### src/rtl/pc_pkg.sv
// Shared definitions for the PC / fetch sequencing slice.
// Contents: sequencer state enum, pc_sel encodings, default parameter values.
package pc_pkg;

  localparam int unsigned XLEN_DEFAULT         = 32;
  localparam logic [31:0] RESET_VECTOR_DEFAULT = 32'h0000_0000;
  localparam logic [31:0] TRAP_VECTOR_DEFAULT  = 32'h0000_0100;

  typedef enum logic [1:0] {
    BOOT  = 2'd0,
    FETCH = 2'd1,
    EXEC  = 2'd2,
    HALT  = 2'd3
  } fetch_state_t;

  // PC_RSVD is decoded exactly like PC_SEQ.
  typedef enum logic [1:0] {
    PC_SEQ  = 2'b00,
    PC_BR   = 2'b01,
    PC_JALR = 2'b10,
    PC_RSVD = 2'b11
  } pc_sel_t;

endpackage

### src/rtl/pc_fetch_unit_if.sv
// Instruction-memory fetch handshake.
//   imem_req   : fetch request (fetch unit -> memory)
//   imem_addr  : fetch address (fetch unit -> memory)
//   imem_ready : instruction returned this cycle (memory -> fetch unit)
// master = fetch unit, slave = instruction memory.
interface pc_fetch_unit_if #(
  parameter int unsigned XLEN = 32
);

  logic            imem_req;
  logic [XLEN-1:0] imem_addr;
  logic            imem_ready;

  modport master (
    output imem_req,
    output imem_addr,
    input  imem_ready
  );

  modport slave (
    input  imem_req,
    input  imem_addr,
    output imem_ready
  );

endinterface

### src/rtl/pc_next_mux.sv
// Next-PC selection, purely combinational.
// Inputs : pc_sel, branch_taken, pc_plus4, branch_target, jalr_target
// Outputs: next_pc    - selected candidate (JALR target has bit 0 cleared)
//          misaligned - next_pc is not 4-byte aligned (no C extension)
module pc_next_mux
  import pc_pkg::*;
#(
  parameter int unsigned XLEN = XLEN_DEFAULT
) (
  input  logic [1:0]      pc_sel,
  input  logic            branch_taken,
  input  logic [XLEN-1:0] pc_plus4,
  input  logic [XLEN-1:0] branch_target,
  input  logic [XLEN-1:0] jalr_target,
  output logic [XLEN-1:0] next_pc,
  output logic            misaligned
);

  always_comb begin
    next_pc = pc_plus4;
    case (pc_sel)
      PC_BR:   if (branch_taken) next_pc = branch_target;
      PC_JALR: next_pc = {jalr_target[XLEN-1:1], 1'b0};
      default: next_pc = pc_plus4;
    endcase
  end

  assign misaligned = |next_pc[1:0];

endmodule

### src/rtl/pc_fetch_unit.sv
// Program counter and fetch sequencer for the single-cycle core.
// Ports:
//   clk, resetn      : clock, asynchronous active-low reset
//   pc               : current PC (to PC+4 adder and branch adder)
//   pc_plus4         : PC+4 adder result
//   branch_target    : branch/JAL adder result
//   jalr_target      : rs1+imm from ALU, unmasked
//   pc_sel           : 00 seq, 01 branch/JAL, 10 JALR, 11 treated as seq
//   branch_taken     : qualifies pc_sel=01
//   commit/stall/halt: instruction completion control (stall wins over commit)
//   imem             : fetch handshake (master side)
//   inst_valid       : fetched instruction valid for decode
//   misalign_trap    : one-cycle pulse after a misaligned-target trap
//   mepc             : PC of the instruction that caused the last trap
module pc_fetch_unit
  import pc_pkg::*;
#(
  parameter int unsigned     XLEN         = XLEN_DEFAULT,
  parameter logic [XLEN-1:0] RESET_VECTOR = RESET_VECTOR_DEFAULT,
  parameter logic [XLEN-1:0] TRAP_VECTOR  = TRAP_VECTOR_DEFAULT
) (
  input  logic              clk,
  input  logic              resetn,
  output logic [XLEN-1:0]   pc,
  input  logic [XLEN-1:0]   pc_plus4,
  input  logic [XLEN-1:0]   branch_target,
  input  logic [XLEN-1:0]   jalr_target,
  input  logic [1:0]        pc_sel,
  input  logic              branch_taken,
  input  logic              commit,
  input  logic              stall,
  input  logic              halt,
  pc_fetch_unit_if.master   imem,
  output logic              inst_valid,
  output logic              misalign_trap,
  output logic [XLEN-1:0]   mepc
);

  fetch_state_t    state;
  logic [XLEN-1:0] pc_q;
  logic [XLEN-1:0] mepc_q;
  logic            trap_q;
  logic [XLEN-1:0] next_pc;
  logic            next_misaligned;

  pc_next_mux #(
    .XLEN (XLEN)
  ) u_next_mux (
    .pc_sel        (pc_sel),
    .branch_taken  (branch_taken),
    .pc_plus4      (pc_plus4),
    .branch_target (branch_target),
    .jalr_target   (jalr_target),
    .next_pc       (next_pc),
    .misaligned    (next_misaligned)
  );

  always_ff @(posedge clk or negedge resetn) begin
    if (!resetn) begin
      state  <= BOOT;
      pc_q   <= RESET_VECTOR;
      mepc_q <= '0;
      trap_q <= 1'b0;
    end else begin
      trap_q <= 1'b0;
      case (state)
        BOOT:  state <= FETCH;
        FETCH: if (imem.imem_ready) state <= EXEC;
        EXEC: begin
          if (commit && !stall) begin
            // halt is checked first so a halting instruction never traps
            if (halt) begin
              state <= HALT;
            end else if (next_misaligned) begin
              mepc_q <= pc_q;
              pc_q   <= TRAP_VECTOR;
              trap_q <= 1'b1;
              state  <= FETCH;
            end else begin
              pc_q  <= next_pc;
              state <= FETCH;
            end
          end
        end
        HALT:    state <= HALT;
        default: state <= BOOT;
      endcase
    end
  end

  assign pc             = pc_q;
  assign mepc           = mepc_q;
  assign misalign_trap  = trap_q;
  assign imem.imem_req  = (state == FETCH);
  assign imem.imem_addr = pc_q;
  assign inst_valid     = (state == EXEC);

endmodule
### src/flat_wrapper.sv
// flat-port wrapper written by rule: the top's interface ports become plain ports
module pc_fetch_unit_flat import pc_pkg::*;
#(
  parameter int unsigned     XLEN         = XLEN_DEFAULT,
  parameter logic [XLEN-1:0] RESET_VECTOR = RESET_VECTOR_DEFAULT,
  parameter logic [XLEN-1:0] TRAP_VECTOR  = TRAP_VECTOR_DEFAULT
)
  (clk, resetn, pc, pc_plus4, branch_target, jalr_target, pc_sel, branch_taken, commit, stall, halt, inst_valid, misalign_trap, mepc, imem_imem_req, imem_imem_addr, imem_imem_ready);
  pc_fetch_unit_if #(.XLEN(XLEN)) imem_i ();
  input  logic clk;
  input  logic resetn;
  output logic [XLEN-1:0] pc;
  input  logic [XLEN-1:0] pc_plus4;
  input  logic [XLEN-1:0] branch_target;
  input  logic [XLEN-1:0] jalr_target;
  input  logic [1:0] pc_sel;
  input  logic branch_taken;
  input  logic commit;
  input  logic stall;
  input  logic halt;
  output logic inst_valid;
  output logic misalign_trap;
  output logic [XLEN-1:0] mepc;
  output wire logic [$bits(imem_i.imem_req)-1:0] imem_imem_req;
  output wire logic [$bits(imem_i.imem_addr)-1:0] imem_imem_addr;
  input wire logic [$bits(imem_i.imem_ready)-1:0] imem_imem_ready;
  assign imem_imem_req = imem_i.imem_req;
  assign imem_imem_addr = imem_i.imem_addr;
  assign imem_i.imem_ready = imem_imem_ready;
  pc_fetch_unit #(.XLEN(XLEN), .RESET_VECTOR(RESET_VECTOR), .TRAP_VECTOR(TRAP_VECTOR)) u_core (.clk(clk), .resetn(resetn), .pc(pc), .pc_plus4(pc_plus4), .branch_target(branch_target), .jalr_target(jalr_target), .pc_sel(pc_sel), .branch_taken(branch_taken), .commit(commit), .stall(stall), .halt(halt), .imem(imem_i), .inst_valid(inst_valid), .misalign_trap(misalign_trap), .mepc(mepc));
endmodule
### config.mk
export PLATFORM = ihp-sg13g2
export DESIGN_NAME = pc_fetch_unit_flat
export DESIGN_NICKNAME = d
export VERILOG_FILES = /design/src/rtl/pc_pkg.sv /design/src/rtl/pc_fetch_unit_if.sv /design/src/rtl/pc_next_mux.sv /design/src/rtl/pc_fetch_unit.sv /design/src/flat_wrapper.sv
export SDC_FILE = /design/constraint.sdc
export NUM_CORES = 1
export LEC_CHECK = 0
export BUFFER_PORTS_ARGS = -buffer_cell sg13g2_buf_4
export CORE_MARGIN = 24
export CORE_UTILIZATION = 48
export CTS_CLUSTER_SIZE = 7
export DETAILED_ROUTE_END_ITERATION = 8
export PLACE_DENSITY = 0.89
export SYNTH_ARGS = -nofsm -noshare
export SYNTH_HDL_FRONTEND = slang
export SYNTH_SLANG_ARGS = --single-unit
### constraint.sdc
create_clock -name clk -period 1.4 [get_ports clk]
set_input_delay 0.35 -clock clk [delete_from_list [all_inputs] [get_ports clk]]
set_output_delay 0.35 -clock clk [all_outputs]
set_load 0.03 [all_outputs]
After elaboration in Yosys (flattened, before gate mapping)
Index checks and enable logic that the tools add are counted.
- bits in registers: 67
- bits of input ports: 105
- output and inout bits: 99
- equal/unequal tests: 7
- mux-type cells: 11
- bitwise gates (word level): 1
- reduce and logical (&&, ||, !) cells: 7
- operators with widths (kind ; number):
    32-bit 2-to-1 mux ; 2
    32-bit one-hot mux with 2 select lines ; 1
    2-bit one-hot mux with 4 select lines ; 1
    2-bit == test, second input constant ; 3
    2-bit 2-to-1 mux ; 3
    2-bit by 1-bit == test with 1-bit output, second input constant ; 2
    1-bit 2-to-1 mux ; 4
    2-bit by 1-bit != test with 1-bit output, second input constant ; 2
    4-bit AND reduction ; 1
    3-bit AND reduction ; 1
    2-bit logical NOT ; 1
    2-bit AND reduction ; 1
    2-bit OR reduction ; 1
    1-bit logical AND ; 1
    1-bit logical NOT ; 1
    1-bit inverter ; 1

Depth between registers and ports, before layout
Gate-level depths: netlist of the first run.
- depth after elaboration: 7
- mapped depth: 8

Hierarchy
Synthesis of the first run repeated with hierarchy kept, for this count alone.
- cells, all modules: 366
- area, all modules: 6854.8 um2
- modules (own cells, without submodules) (module ; instances ; cells each ; area an instance (um2) ; sequential area each (um2)):
    pc_fetch_unit ; 1 ; 217 ; 5272.6 ; 3282.2
    pc_next_mux ; 1 ; 149 ; 1582.1 ; 0.0

Worst setup path before layout of the first run
No wires, ideal clock.
- path type: input to register
- start: input port pc_sel[0]
- end: register u_core.mepc_q[10] (netlist: u_core.mepc[10])
- setup time: 123 ps
- data arrival time: 1117 ps
- required time: 1277 ps
- path slack: 161 ps
- stages: 8
- buffers on the path: 3
- path through: buf_1 nand3b_1 nand3_1 nand3_1 buf_2 nand2_2 buf_2 mux2_1
- word-level cells in the longest chain between the ends: 4
- RTL lines (element ; line ; RTL):
    from (decl) ; flat_wrapper.sv:16 ; input logic [1:0] pc_sel;
    2-bit == test / 2-bit by 1-bit == test with 1-bit output (equally long branches) ; pc_next_mux.sv:21 ; case (pc_sel)
    32-bit one-hot mux with 2 select lines * ; pc_next_mux.sv:21 ;
    2-bit OR reduction * ; pc_next_mux.sv:28 ; assign misaligned = |next_pc[1:0];
    4-bit AND reduction (no source line) * ; - ;
    to (signal assigned) ; pc_fetch_unit.sv:75 ; mepc_q <= pc_q;
    to (decl) ; pc_fetch_unit.sv:41 ; logic [XLEN-1:0] mepc_q;
Mark *: on every way between the ends. The rest lies on a longest branch, timed or not.
A chain may end at the register's enable or synchronous reset.

Worst setup path after layout of the first run
- start: register u_core.state[1]
- end: output port inst_valid
- word-level cells in the longest chain between the ends: 1
- RTL lines (element ; line ; RTL):
    from (decl) ; pc_fetch_unit.sv:39 ; fetch_state_t state;
    from (signal assigned) ; pc_fetch_unit.sv:60 ; state <= BOOT;
    from (signal assigned) ; pc_fetch_unit.sv:67 ; BOOT: state <= FETCH;
    from (signal assigned) ; pc_fetch_unit.sv:68 ; FETCH: if (imem.imem_ready) state <= EXEC;
    2-bit == test ; pc_fetch_unit.sv:96 ; assign inst_valid = (state == EXEC);
    to (decl) ; flat_wrapper.sv:21 ; output logic inst_valid;
No other way between the ends.

==> results of run 1 <==
worst paths after layout:
kind	from	end	slack, ns	depth (start not counted)
hold reg to reg	u_core.mepc[14]	u_core.mepc[14]	0.32	1
min in group asynchronous	resetn	u_core.imem.imem_addr[9]	0.23	1
max in group asynchronous	resetn	u_core.mepc[27]	0.76	3
setup / recovery	u_core.state[1]	inst_valid	0.19	3
setup reg to reg	u_core.state[1]	u_core.mepc[6]	0.26	6
hold / removal	imem_imem_ready	u_core.state[1]	0.22	3
cells in the final DEF (no fill, tap or decap), drive strengths merged, types with 2 or more instances in the layout:
| cell | n |
|---|---|
| nand2b | 2 |
| dfrbpq | 63 |
| nor2 | 4 |
| nand2 | 61 |
| nand3 | 3 |
| tielo | 6 |
| o21ai | 31 |
| or2 | 2 |
| inv | 5 |
| mux2 | 120 |
| buf | 261 |
| nand3b | 2 |
layout make-up:
cell class,instances,area [um2]
fill,542,3390
clock buffer,17,392
tie,6,43.5
sequential,63,3090
timing repair buffer,244,3280
clock inverter,1,5.44
inverter,4,21.8
multi-input combinational,229,3060
flip-flops by register name, indices dropped and copies added (netlist names):
register	count
u_core.imem.imem_addr	30
u_core.mepc	30
u_core.misalign_trap	1
u_core.state	2
layer usage:
metal | global-route usage (%) | routed length [um]
Metal2 | 25.6 | 10900
Metal3 | 13.6 | 7590
Metal4 | 0 | 462
Metal5 | 0 | 0
critical path: stages (launching register included):
cell and delay [ns]:
dfrbpq_1 0.20, inv_1 0.05, nor2_1 0.13, buf_4 0.16
per-stage QoR:
stage,hold slack (ns),setup slack (ns),instances,instance area [um2],power [mW]
floorplan,0.288,0.161,363,6670,2.67
global placement,0.302,0.0390,546,9490,2.89
detailed placement,0.313,0.0122,546,9490,2.90
CTS,0.212,0.179,564,9890,4.26
global route,0.203,0.119,564,9890,4.37
finish,0.223,0.190,564,9890,4.24
report_power, final:
| group | switching [mW] | internal, mW |
|---|---|---|
| clock network | 0.492 | 0.860 |
| registers | 0 | 2.42 |
| logic | 0.165 | 0.299 |
cells by family (layout without fill, tap and decap cells):
| logic type | Yosys count | count (layout) | synth area share [%] |
|---|---|---|---|
| multiplexers | 120 | 120 | 32.8 |
| AND/OR/NAND/NOR | 76 | 76 | 8.83 |
| buffers and inverters | 65 | 266 | 7.22 |
| flip-flops | 63 | 63 | 46.5 |
| AO/OA/AOI/OAI | 33 | 33 | 4.54 |
| other | 1 | 6 | 0.109 |
==> impl_metrics.py, run 1 <==
metrics = {
    "power": {
        "ir_drop_uv": 7330,
        "p_per_area_nw_per_um2": 428,
        "leakagePower_nw": 315,
    },
    "sta": {
        "rsz0062_at_grt": "false",
        "drv_fanout": 1,
        "setup_viol": 0,
        "period_needed_ns": 1.21,
        "skew_ns": 0.00397,
        "tightest_slew_ns": 0.229,
        "finalCritPeriodShare_pct": 86.4,
        "setup_tns_ns": 0,
        "slew_headroom_pct": 90.9,
        "final_max_slew_viol_count": 0,
        "fmax_ghz": 0.826,
        "finalHoldViolCount": 0,
    },
    "logic_synthesis": {
        "syn-cell-area_um2": 6640,
        "ys_top_cells_by_count": "120 x mux2_1, 63 x dfrbpq_1, 60 x nand2_1, 53 x buf_1, 31 x o21ai_1",
        "ys_warn_count": 1,
        "synthTopCellsByArea": "dfrbpq_1 47%, mux2_1 33%, nand2_1 6.6%, buf_1 5.8%, o21ai_1 4.2%",
        "synth_most_common_cell": "mux2_1",
        "netlist_instances": 358,
        "ys_seq_area_share_pct": 46.5,
        "syn_avg_cell_area_um2": 18.5,
        "yosysTopAreaCellShare_pct": 46.5,
        "synthFlopType": "dfrbpq_1",
        "synth_area_leader_cell": "dfrbpq_1",
        "postSynthRegisterBits": 63,
        "yosysUniqueCellTypes": 18,
    },
    "floorplanning": {
        "die_area_um2": 27400,
        "tap_cells": 0,
        "pin_count": 204,
        "core_area_um2": 13300,
        "num_rows": 30,
        "die_w_um": 166,
        "die_h_um": 166,
        "initial_utilization_pct": 50.0,
    },
    "status": {
        "violations": "fanout limit",
        "outcome": "finished with violations",
    },
    "clocking": {
        "clock_latency_ns": 0.33,
        "cts_inserted_buffers": 17,
        "cts_resized": 0,
        "htreeDepth": 4,
        "postCtsSetupRepairBufs": 0,
        "cts_buffer_depth": 2,
        "cts_root_buffer": "buf_4",
        "ctsHoldBuffers": 0,
        "cts_tree": "done",
        "clock_sinks": 63,
        "path_clk_slew_ns": 0.03,
    },
    "worst_setup_path": {
        "cp.required_ns": 1.05,
        "crit_path_end_kind": "output pin",
        "critPathKind": "reg -> out",
        "start_kind": "flop",
        "cp.arrival_ns": 0.86,
        "crit_path_max_fanout": 4,
    },
    "layout": {
        "finish.utilization_pct": 74.5,
        "nets": 670,
        "diodes": 0,
        "drive_gt1_share_pct": 42.0,
        "syn_to_final_growth_pct": 49.0,
    },
    "global_routing": {
        "grt_pass1_wl_mm": 27.4,
        "grt_max_degree": 17,
        "grt_use_total_pct": 9.43,
        "gr-total-overflow": 0,
        "grt_antenna_before_repair": 0,
        "grt_pass1_vias": 3455,
    },
    "routing": {
        "wl_mm": 18.9,
        "drtIter0Drc": 223,
        "post_drt_wl_per_cell_um": 33.5,
        "drc": 0,
        "ant_nets": 0,
        "vias_per_cell": 5.72,
        "vias": 3227,
        "first_pass_iters": 4,
    },
    "placement": {
        "place_congestion": 0.600,
        "port_buffers": 196,
        "hpwl_mm": 16.2,
    },
    "run": {
        "drv_cap": 0,
    },
    "min_path": {
        "worstHoldPathType": "in -> reg",
    },
}
No activity file was read; power rests on OpenSTA's default activity.
==> inputs of run 2 (changes only) <==
--- a/config.mk
+++ b/config.mk
@@ -9,6 +9,6 @@
 export CORE_MARGIN = 24
-export CORE_UTILIZATION = 48
+export CORE_UTILIZATION = 52
 export CTS_CLUSTER_SIZE = 7
 export DETAILED_ROUTE_END_ITERATION = 8
-export PLACE_DENSITY = 0.89
+export PLACE_DENSITY = 0.95
 export SYNTH_ARGS = -nofsm -noshare
==> constraint.sdc (replaced) <==
create_clock -name clk -period 1.6 [get_ports clk]
set_input_delay 0.16 -clock clk [delete_from_list [all_inputs] [get_ports clk]]
set_output_delay 0.16 -clock clk [all_outputs]
set_load 0.03 [all_outputs]
==> run 2 against run 1 <==
The flow still finishes with violations (fanout limit). First-iteration DRC count grew 7.2%. Via count shrank 1.6%. Global-route usage grew 0.23 points. Sequential cell count is the same. Total power shrank 13%. Clock power shrank 12%. Register-to-register slack lost 0.03 ns. Hold slack lost 0.19 ns. Clock skew grew 0.0015 ns. Critical endpoint is now u_core.mepc[21]. Largest cell class unchanged.
==> impl_metrics.py, run 2 (synthesis gave the netlist of run 1 again) <==
metrics = {
    "routing": {
        "first_pass_iters": 4,
        "metal3_length_mm": 7.20,
        "vias": 3176,
        "post_drt_wl_per_cell_um": 33.5,
        "drtIter0Drc": 239,
        "metal2_length_mm": 11.1,
        "metal4_length_um": 434,
        "wl_mm": 18.8,
        "vias_per_cell": 5.66,
        "drc": 0,
        "ant_nets": 0,
    },
    "sta": {
        "setup_tns_ns": 0,
        "rsz0062_at_grt": "false",
        "fmax_ghz": 0.729,
        "drv_fanout": 1,
        "finalCritPeriodShare_pct": 85.8,
        "worst_slack_ns": 0.228,
        "final_max_slew_viol_count": 0,
        "period_needed_ns": 1.37,
        "setup_viol": 0,
        "finalHoldViolCount": 0,
        "skew_ns": 0.00551,
        "slew_headroom_pct": 89.6,
        "tightest_slew_ns": 0.261,
    },
    "global_routing": {
        "grt_use_total_pct": 9.66,
        "gr-total-overflow": 0,
        "grt_pass1_vias": 3309,
        "grt_antenna_before_repair": 0,
        "grt_pass1_wl_mm": 27.0,
        "grt_max_degree": 17,
    },
    "power": {
        "p_per_area_nw_per_um2": 378,
        "p_int_mw": 3.12,
        "clockPowerShare_pct": 32.1,
        "leakagePower_nw": 258,
        "power_frac_comb_pct": 10.6,
        "switching_power_mw": 0.579,
        "p_seq_share_pct": 57.2,
        "switching_share_pct": 15.6,
        "ir_drop_uv": 5220,
    },
    "floorplanning": {
        "die_w_um": 161,
        "initial_utilization_pct": 53.7,
        "die_h_um": 161,
        "tap_cells": 0,
        "num_rows": 29,
        "pin_count": 204,
        "die_area_um2": 25900,
        "core_area_um2": 12400,
    },
    "placement": {
        "port_buffers": 196,
        "hpwl_mm": 16.3,
        "place_ws_ns": 0.209,
        "place_congestion": 0.610,
    },
    "worst_setup_path": {
        "crit_path_max_fanout": 8,
        "start_kind": "flop",
        "r2r_end": "u_core.mepc[21]",
        "crit_path_end_kind": "flop",
        "reg2reg_setup_slack_ns": 0.23,
        "cp.arrival_ns": 1.57,
        "rr_worst_depth": 6,
        "cp.required_ns": 1.80,
        "critPathKind": "reg -> reg",
        "r2r_start": "u_core.state[1]",
    },
    "clocking": {
        "path_clk_slew_ns": 0.03,
        "cts_inserted_buffers": 17,
        "postCtsSetupRepairBufs": 0,
        "htreeDepth": 4,
        "cts_buffer_depth": 2,
        "clock_latency_ns": 0.32,
        "cts_root_buffer": "buf_4",
        "clock_sinks": 63,
        "cts_tree": "done",
        "cts_resized": 0,
        "ctsHoldBuffers": 0,
    },
    "min_path": {
        "worstHoldPathType": "in -> async",
    },
    "layout": {
        "drive_gt1_share_pct": 38.5,
        "diodes": 0,
        "mostFrequentLayoutCell": "buf_4",
        "mostFrequentLayoutCells": "197 x buf_4, 120 x mux2_1, 63 x dfrbpq_1",
        "syn_to_final_growth_pct": 47.5,
        "nets": 667,
    },
    "status": {
        "outcome": "finished with violations",
        "violations": "fanout limit",
    },
    "run": {
        "drv_cap": 0,
    },
}
-- run 2: cell type report --
class / instances / area (um2)
fillers: 494 / 2580
inverters: 4 / 21.8
clock buffers: 17 / 392
clock inverters: 1 / 5.44
multi-input cells: 229 / 3060
tie cells: 6 / 43.5
flip-flops and latches: 63 / 3090
repair buffers: 241 / 3170
-- run 2: metrics by stage --
| step | hold WS [ns] | util [%] | std cells | power (mW) | area [um2] |
|---|---|---|---|---|---|
| 2_1_floorplan | 0.257 | - | 363 | 2.34 | 6670 |
| 3_3_place_gp | 0.302 | 75.9 | 543 | 2.52 | 9390 |
| 3_5_place_dp | 0.312 | 75.9 | 543 | 2.53 | 9390 |
| 4_1_cts | 0.0275 | 79.1 | 561 | 3.72 | 9790 |
| 5_1_grt | 0.0185 | 79.1 | 561 | 3.81 | 9790 |
| 6_report | 0.0354 | 79.1 | 561 | 3.70 | 9790 |
-- run 2: power groups by stage --
stage / Clock (mW) / Combinational [mW] / Sequential [mW]
final: 1.19 / 0.394 / 2.12
after global routing: 1.28 / 0.419 / 2.12
after CTS: 1.21 / 0.391 / 2.12
after detailed placement: 0 / 0.390 / 2.14
after global placement: 0 / 0.377 / 2.14
after floorplan: 0 / 0.197 / 2.14
-- run 2: how the worst max path moves through the flow --
| stage | slack [ns] | end | depth (start not counted) | start |
|---|---|---|---|---|
| 3_3_place_gp | 0.25 | u_core.mepc[19] | 7 | stall |
| 2_1_floorplan | 0.39 | u_core.mepc[10] | 7 | u_core.state[1] |
| 5_1_grt | 0.11 | u_core.mepc[21] | 6 | u_core.state[1] |
| 6_report | 0.23 | u_core.mepc[21] | 6 | u_core.state[1] |
| 4_1_cts | 0.20 | u_core.mepc[21] | 6 | u_core.state[1] |
| 3_5_place_dp | 0.21 | u_core.mepc[21] | 7 | stall |
-- run 2: per-layer routing --
metal	vias up	part of all wire, %	GRT usage, %
Metal5	-	0	0
Metal4	0	2.3	0
Metal3	73	38	13.2
Metal2	1460	59	27.1
Metal1	1643	-	-
-- run 2: worst max-delay path, stage by stage, from the launching register on --
cell and delay [ns]:
dfrbpq_1 0.19, inv_1 0.06, nor2_1 0.17, and2_1 0.24, nand2_2 0.19, buf_1 0.22
mux2_1 0.18
==> inputs of run 3 (changes only) <==
- ABC_AREA: unset -> 1
- PLACE_DENSITY: 0.95 -> 0.94
- clock period: 1.6 -> 1.7 ns (I/O delays scaled with it)
==> run 3 against run 2 <==
The run still ends with fanout limit unresolved. Routed wire length grew 16%. Maximum frequency decreased by 2.7%. Sequential power rose by 38%. Worst setup slack improved by 0.062 ns. Final area increased by 1.9%. Clock-buffer cell count unchanged. Sequential cell count stayed put. Critical path depth rose by 2. Total power increased by 68%.
==> impl_metrics.py, run 3 <==
metrics = {
    "logic_synthesis": {
        "yosysTopAreaCellShare_pct": 45.3,
        "synthFlopType": "dfrbpq_1",
        "netlist_instances": 529,
        "yosysUniqueCellTypes": 20,
        "synth_comb_area_leader": "simple AND/OR/NAND/NOR gates",
        "synth_mux_area_share_pct": 0,
        "ys_warn_count": 1,
        "syn-cell-area_um2": 6810,
        "synth_compound_area_share_pct": 0.533,
        "synth-xor-area-share_pct": 0,
        "ys_top_cells_by_count": "153 x nand2_1, 91 x nand3_1, 63 x dfrbpq_1, 45 x buf_1",
        "synth_area_leader_cell": "dfrbpq_1",
        "ys_seq_area_share_pct": 45.3,
        "syn_avg_cell_area_um2": 12.9,
        "synthTopCellsByArea": "dfrbpq_1 45%, nand2_1 16%, nand3_1 12%, buf_1 4.8%, nor2b_1 4.3%",
        "yosys.area_share.simple_pct": 42.0,
        "postSynthRegisterBits": 63,
        "synth_most_common_cell": "nand2_1",
    },
    "global_routing": {
        "gr-total-overflow": 0,
        "grt_use_total_pct": 11.2,
        "grt_max_degree": 17,
        "grt_pass1_vias": 4241,
        "grt_antenna_before_repair": 0,
        "grt_pass1_wl_mm": 32.3,
    },
    "placement": {
        "placed_area_um2": 9560,
        "hpwl_mm": 17.8,
        "place_ws_ns": 0.292,
        "place_congestion": 0.599,
        "port_buffers": 196,
    },
    "routing": {
        "metal3_length_mm": 8.67,
        "metal4_length_mm": 1.04,
        "dr.max_layer_used": "Metal4",
        "metal2_length_mm": 12.1,
        "post_drt_wl_per_cell_um": 29.5,
        "vias": 4158,
        "first_pass_iters": 5,
        "drc": 0,
        "drtIter0Drc": 359,
        "wl_mm": 21.8,
        "vias_per_cell": 5.63,
        "ant_nets": 0,
    },
    "clocking": {
        "cts_buffer_depth": 2,
        "clock_latency_ns": 0.33,
        "path_clk_slew_ns": 0.03,
        "cts_tree": "done",
        "cts_root_buffer": "buf_4",
        "cts_inserted_buffers": 17,
        "postCtsSetupRepairBufs": 0,
        "htreeDepth": 4,
        "clock_sinks": 63,
    },
    "sta": {
        "setup_tns_ns": 0,
        "rsz0062_at_grt": "false",
        "finalCritPeriodShare_pct": 82.9,
        "drv_fanout": 1,
        "setup_viol": 0,
        "final_max_slew_viol_count": 0,
        "tightest_slew_ns": 0.288,
        "finalHoldViolCount": 0,
        "worst_slack_ns": 0.290,
        "period_needed_ns": 1.41,
        "fmax_ghz": 0.709,
        "skew_ns": 0.00428,
        "hold_ws_ns": 0.0453,
        "slew_headroom_pct": 88.5,
    },
    "power": {
        "p_int_mw": 4.28,
        "p_seq_share_pct": 47.0,
        "p_per_area_nw_per_um2": 624,
        "leakagePower_nw": 257,
        "power_frac_comb_pct": 35.0,
        "clockPowerShare_pct": 18.0,
        "switching_share_pct": 31.3,
        "switching_power_mw": 1.95,
        "ir_drop_uv": 9680,
    },
    "layout": {
        "design_area_um2": 9980,
        "nets": 845,
        "diodes": 0,
        "drive_gt1_share_pct": 30.6,
        "mostFrequentLayoutCell": "buf_4",
        "syn_to_final_growth_pct": 46.4,
        "mostFrequentLayoutCells": "197 x buf_4, 153 x nand2_1, 91 x nand3_1",
    },
    "run": {
        "drv_cap": 0,
    },
    "worst_setup_path": {
        "critPathKind": "reg -> reg",
        "reg2reg_setup_slack_ns": 0.29,
        "endpoint": "u_core.mepc[25]",
        "start_kind": "flop",
        "crit_path_end_kind": "flop",
        "cp.required_ns": 1.90,
        "cp.arrival_ns": 1.61,
        "crit_path_start": "u_core.state[1]",
        "crit_path_max_fanout": 8,
        "r2r_end": "u_core.mepc[25]",
        "rr_worst_depth": 8,
        "r2r_start": "u_core.state[1]",
    },
    "floorplanning": {
        "initial_utilization_pct": 54.4,
        "die_w_um": 162,
        "pin_count": 204,
        "num_rows": 29,
        "core_area_um2": 12500,
        "die_area_um2": 26400,
        "die_h_um": 162,
        "tap_cells": 0,
    },
    "status": {
        "violations": "fanout limit",
        "outcome": "finished with violations",
    },
    "min_path": {
        "worstHoldPathType": "in -> async",
    },
}
==> run 3: cell types whose count changed after synthesis, sizes merged, moves of 30 or more <==
cell,change
nor2,+34
nand3,+88
inv,+35
nor2b,+32
nor3,+31
mux2,-120
nand2,+96
o21ai,-30
==> run 3: repair_timing <==
action | 4_1_cts | 5_1_grt
hold buffers | 0 | 1
resized for setup | 0 | 0
endpoints found under the hold margin | 0 | 1
==> run 3: final cells by class <==
| cell class | instances | area, um2 |
|---|---|---|
| fillers | 498 | 2550 |
| tie cells | 6 | 43.5 |
| repair buffers | 257 | 3330 |
| inverters | 39 | 216 |
| multi-input cells | 356 | 2900 |
| flip-flops and latches | 63 | 3090 |
| clock buffers | 17 | 392 |
| clock inverters | 1 | 5.44 |
==> run 3: stage by stage <==
step / cells / power (mW) / utilization, %
final: 739 / 6.22 / 79.7
after global routing: 739 / 6.47 / 79.7
after CTS: 738 / 6.25 / 79.5
after detailed placement: 720 / 5.11 / 76.4
after global placement: 720 / 5.01 / 76.4
after floorplan: 534 / 3.95 / -
==> run 3: how the worst min path moves through the flow <==
stage,start,cells past startpoint,endpoint,slack (ns)
after floorplan,imem_imem_ready,1,u_core.state[0],0.24
after global placement,u_core.mepc[30],2,u_core.mepc[30],0.28
after detailed placement,u_core.mepc[12],2,u_core.mepc[12],0.28
after CTS,imem_imem_ready,2,u_core.state[0],0.01
after global routing,resetn,1,u_core.mepc[5],0.02
final,resetn,1,u_core.mepc[5],0.05
==> run 3: kinds of logic (layout without fill, tap and decap cells) <==
logic type      Yosys count  count (layout)
flops                    63              63
other cells               1               6
compound gates            4               4
simple gates            352             352
buf+inv                 109             314
==> run 3: metal layers <==
layer / vias to the layer above / global-route usage (%)
Metal2: 1913 / 30.3
Metal1: 2099 / -
Metal4: 0 / 0.636
Metal5: - / 0
Metal3: 146 / 15.5
==> run 3: critical path, stage by stage, from the launching register on <==
cell      delay (ns)
dfrbpq_1        0.21
nand2_2         0.07
inv_1           0.05
nand2_1         0.05
nor2_1          0.24
buf_1           0.20
buf_1           0.19
nand3_1         0.17
nand2_1         0.10
==> run 3: power by group through the flow <==
stage | logic [mW] | clock network, mW | registers [mW]
6_report | 2.18 | 1.12 | 2.93
5_1_grt | 2.31 | 1.18 | 2.97
4_1_cts | 2.21 | 1.12 | 2.93
3_5_place_dp | 2.17 | 0 | 2.93
3_3_place_gp | 2.10 | 0 | 2.91
2_1_floorplan | 0.755 | 0 | 3.19
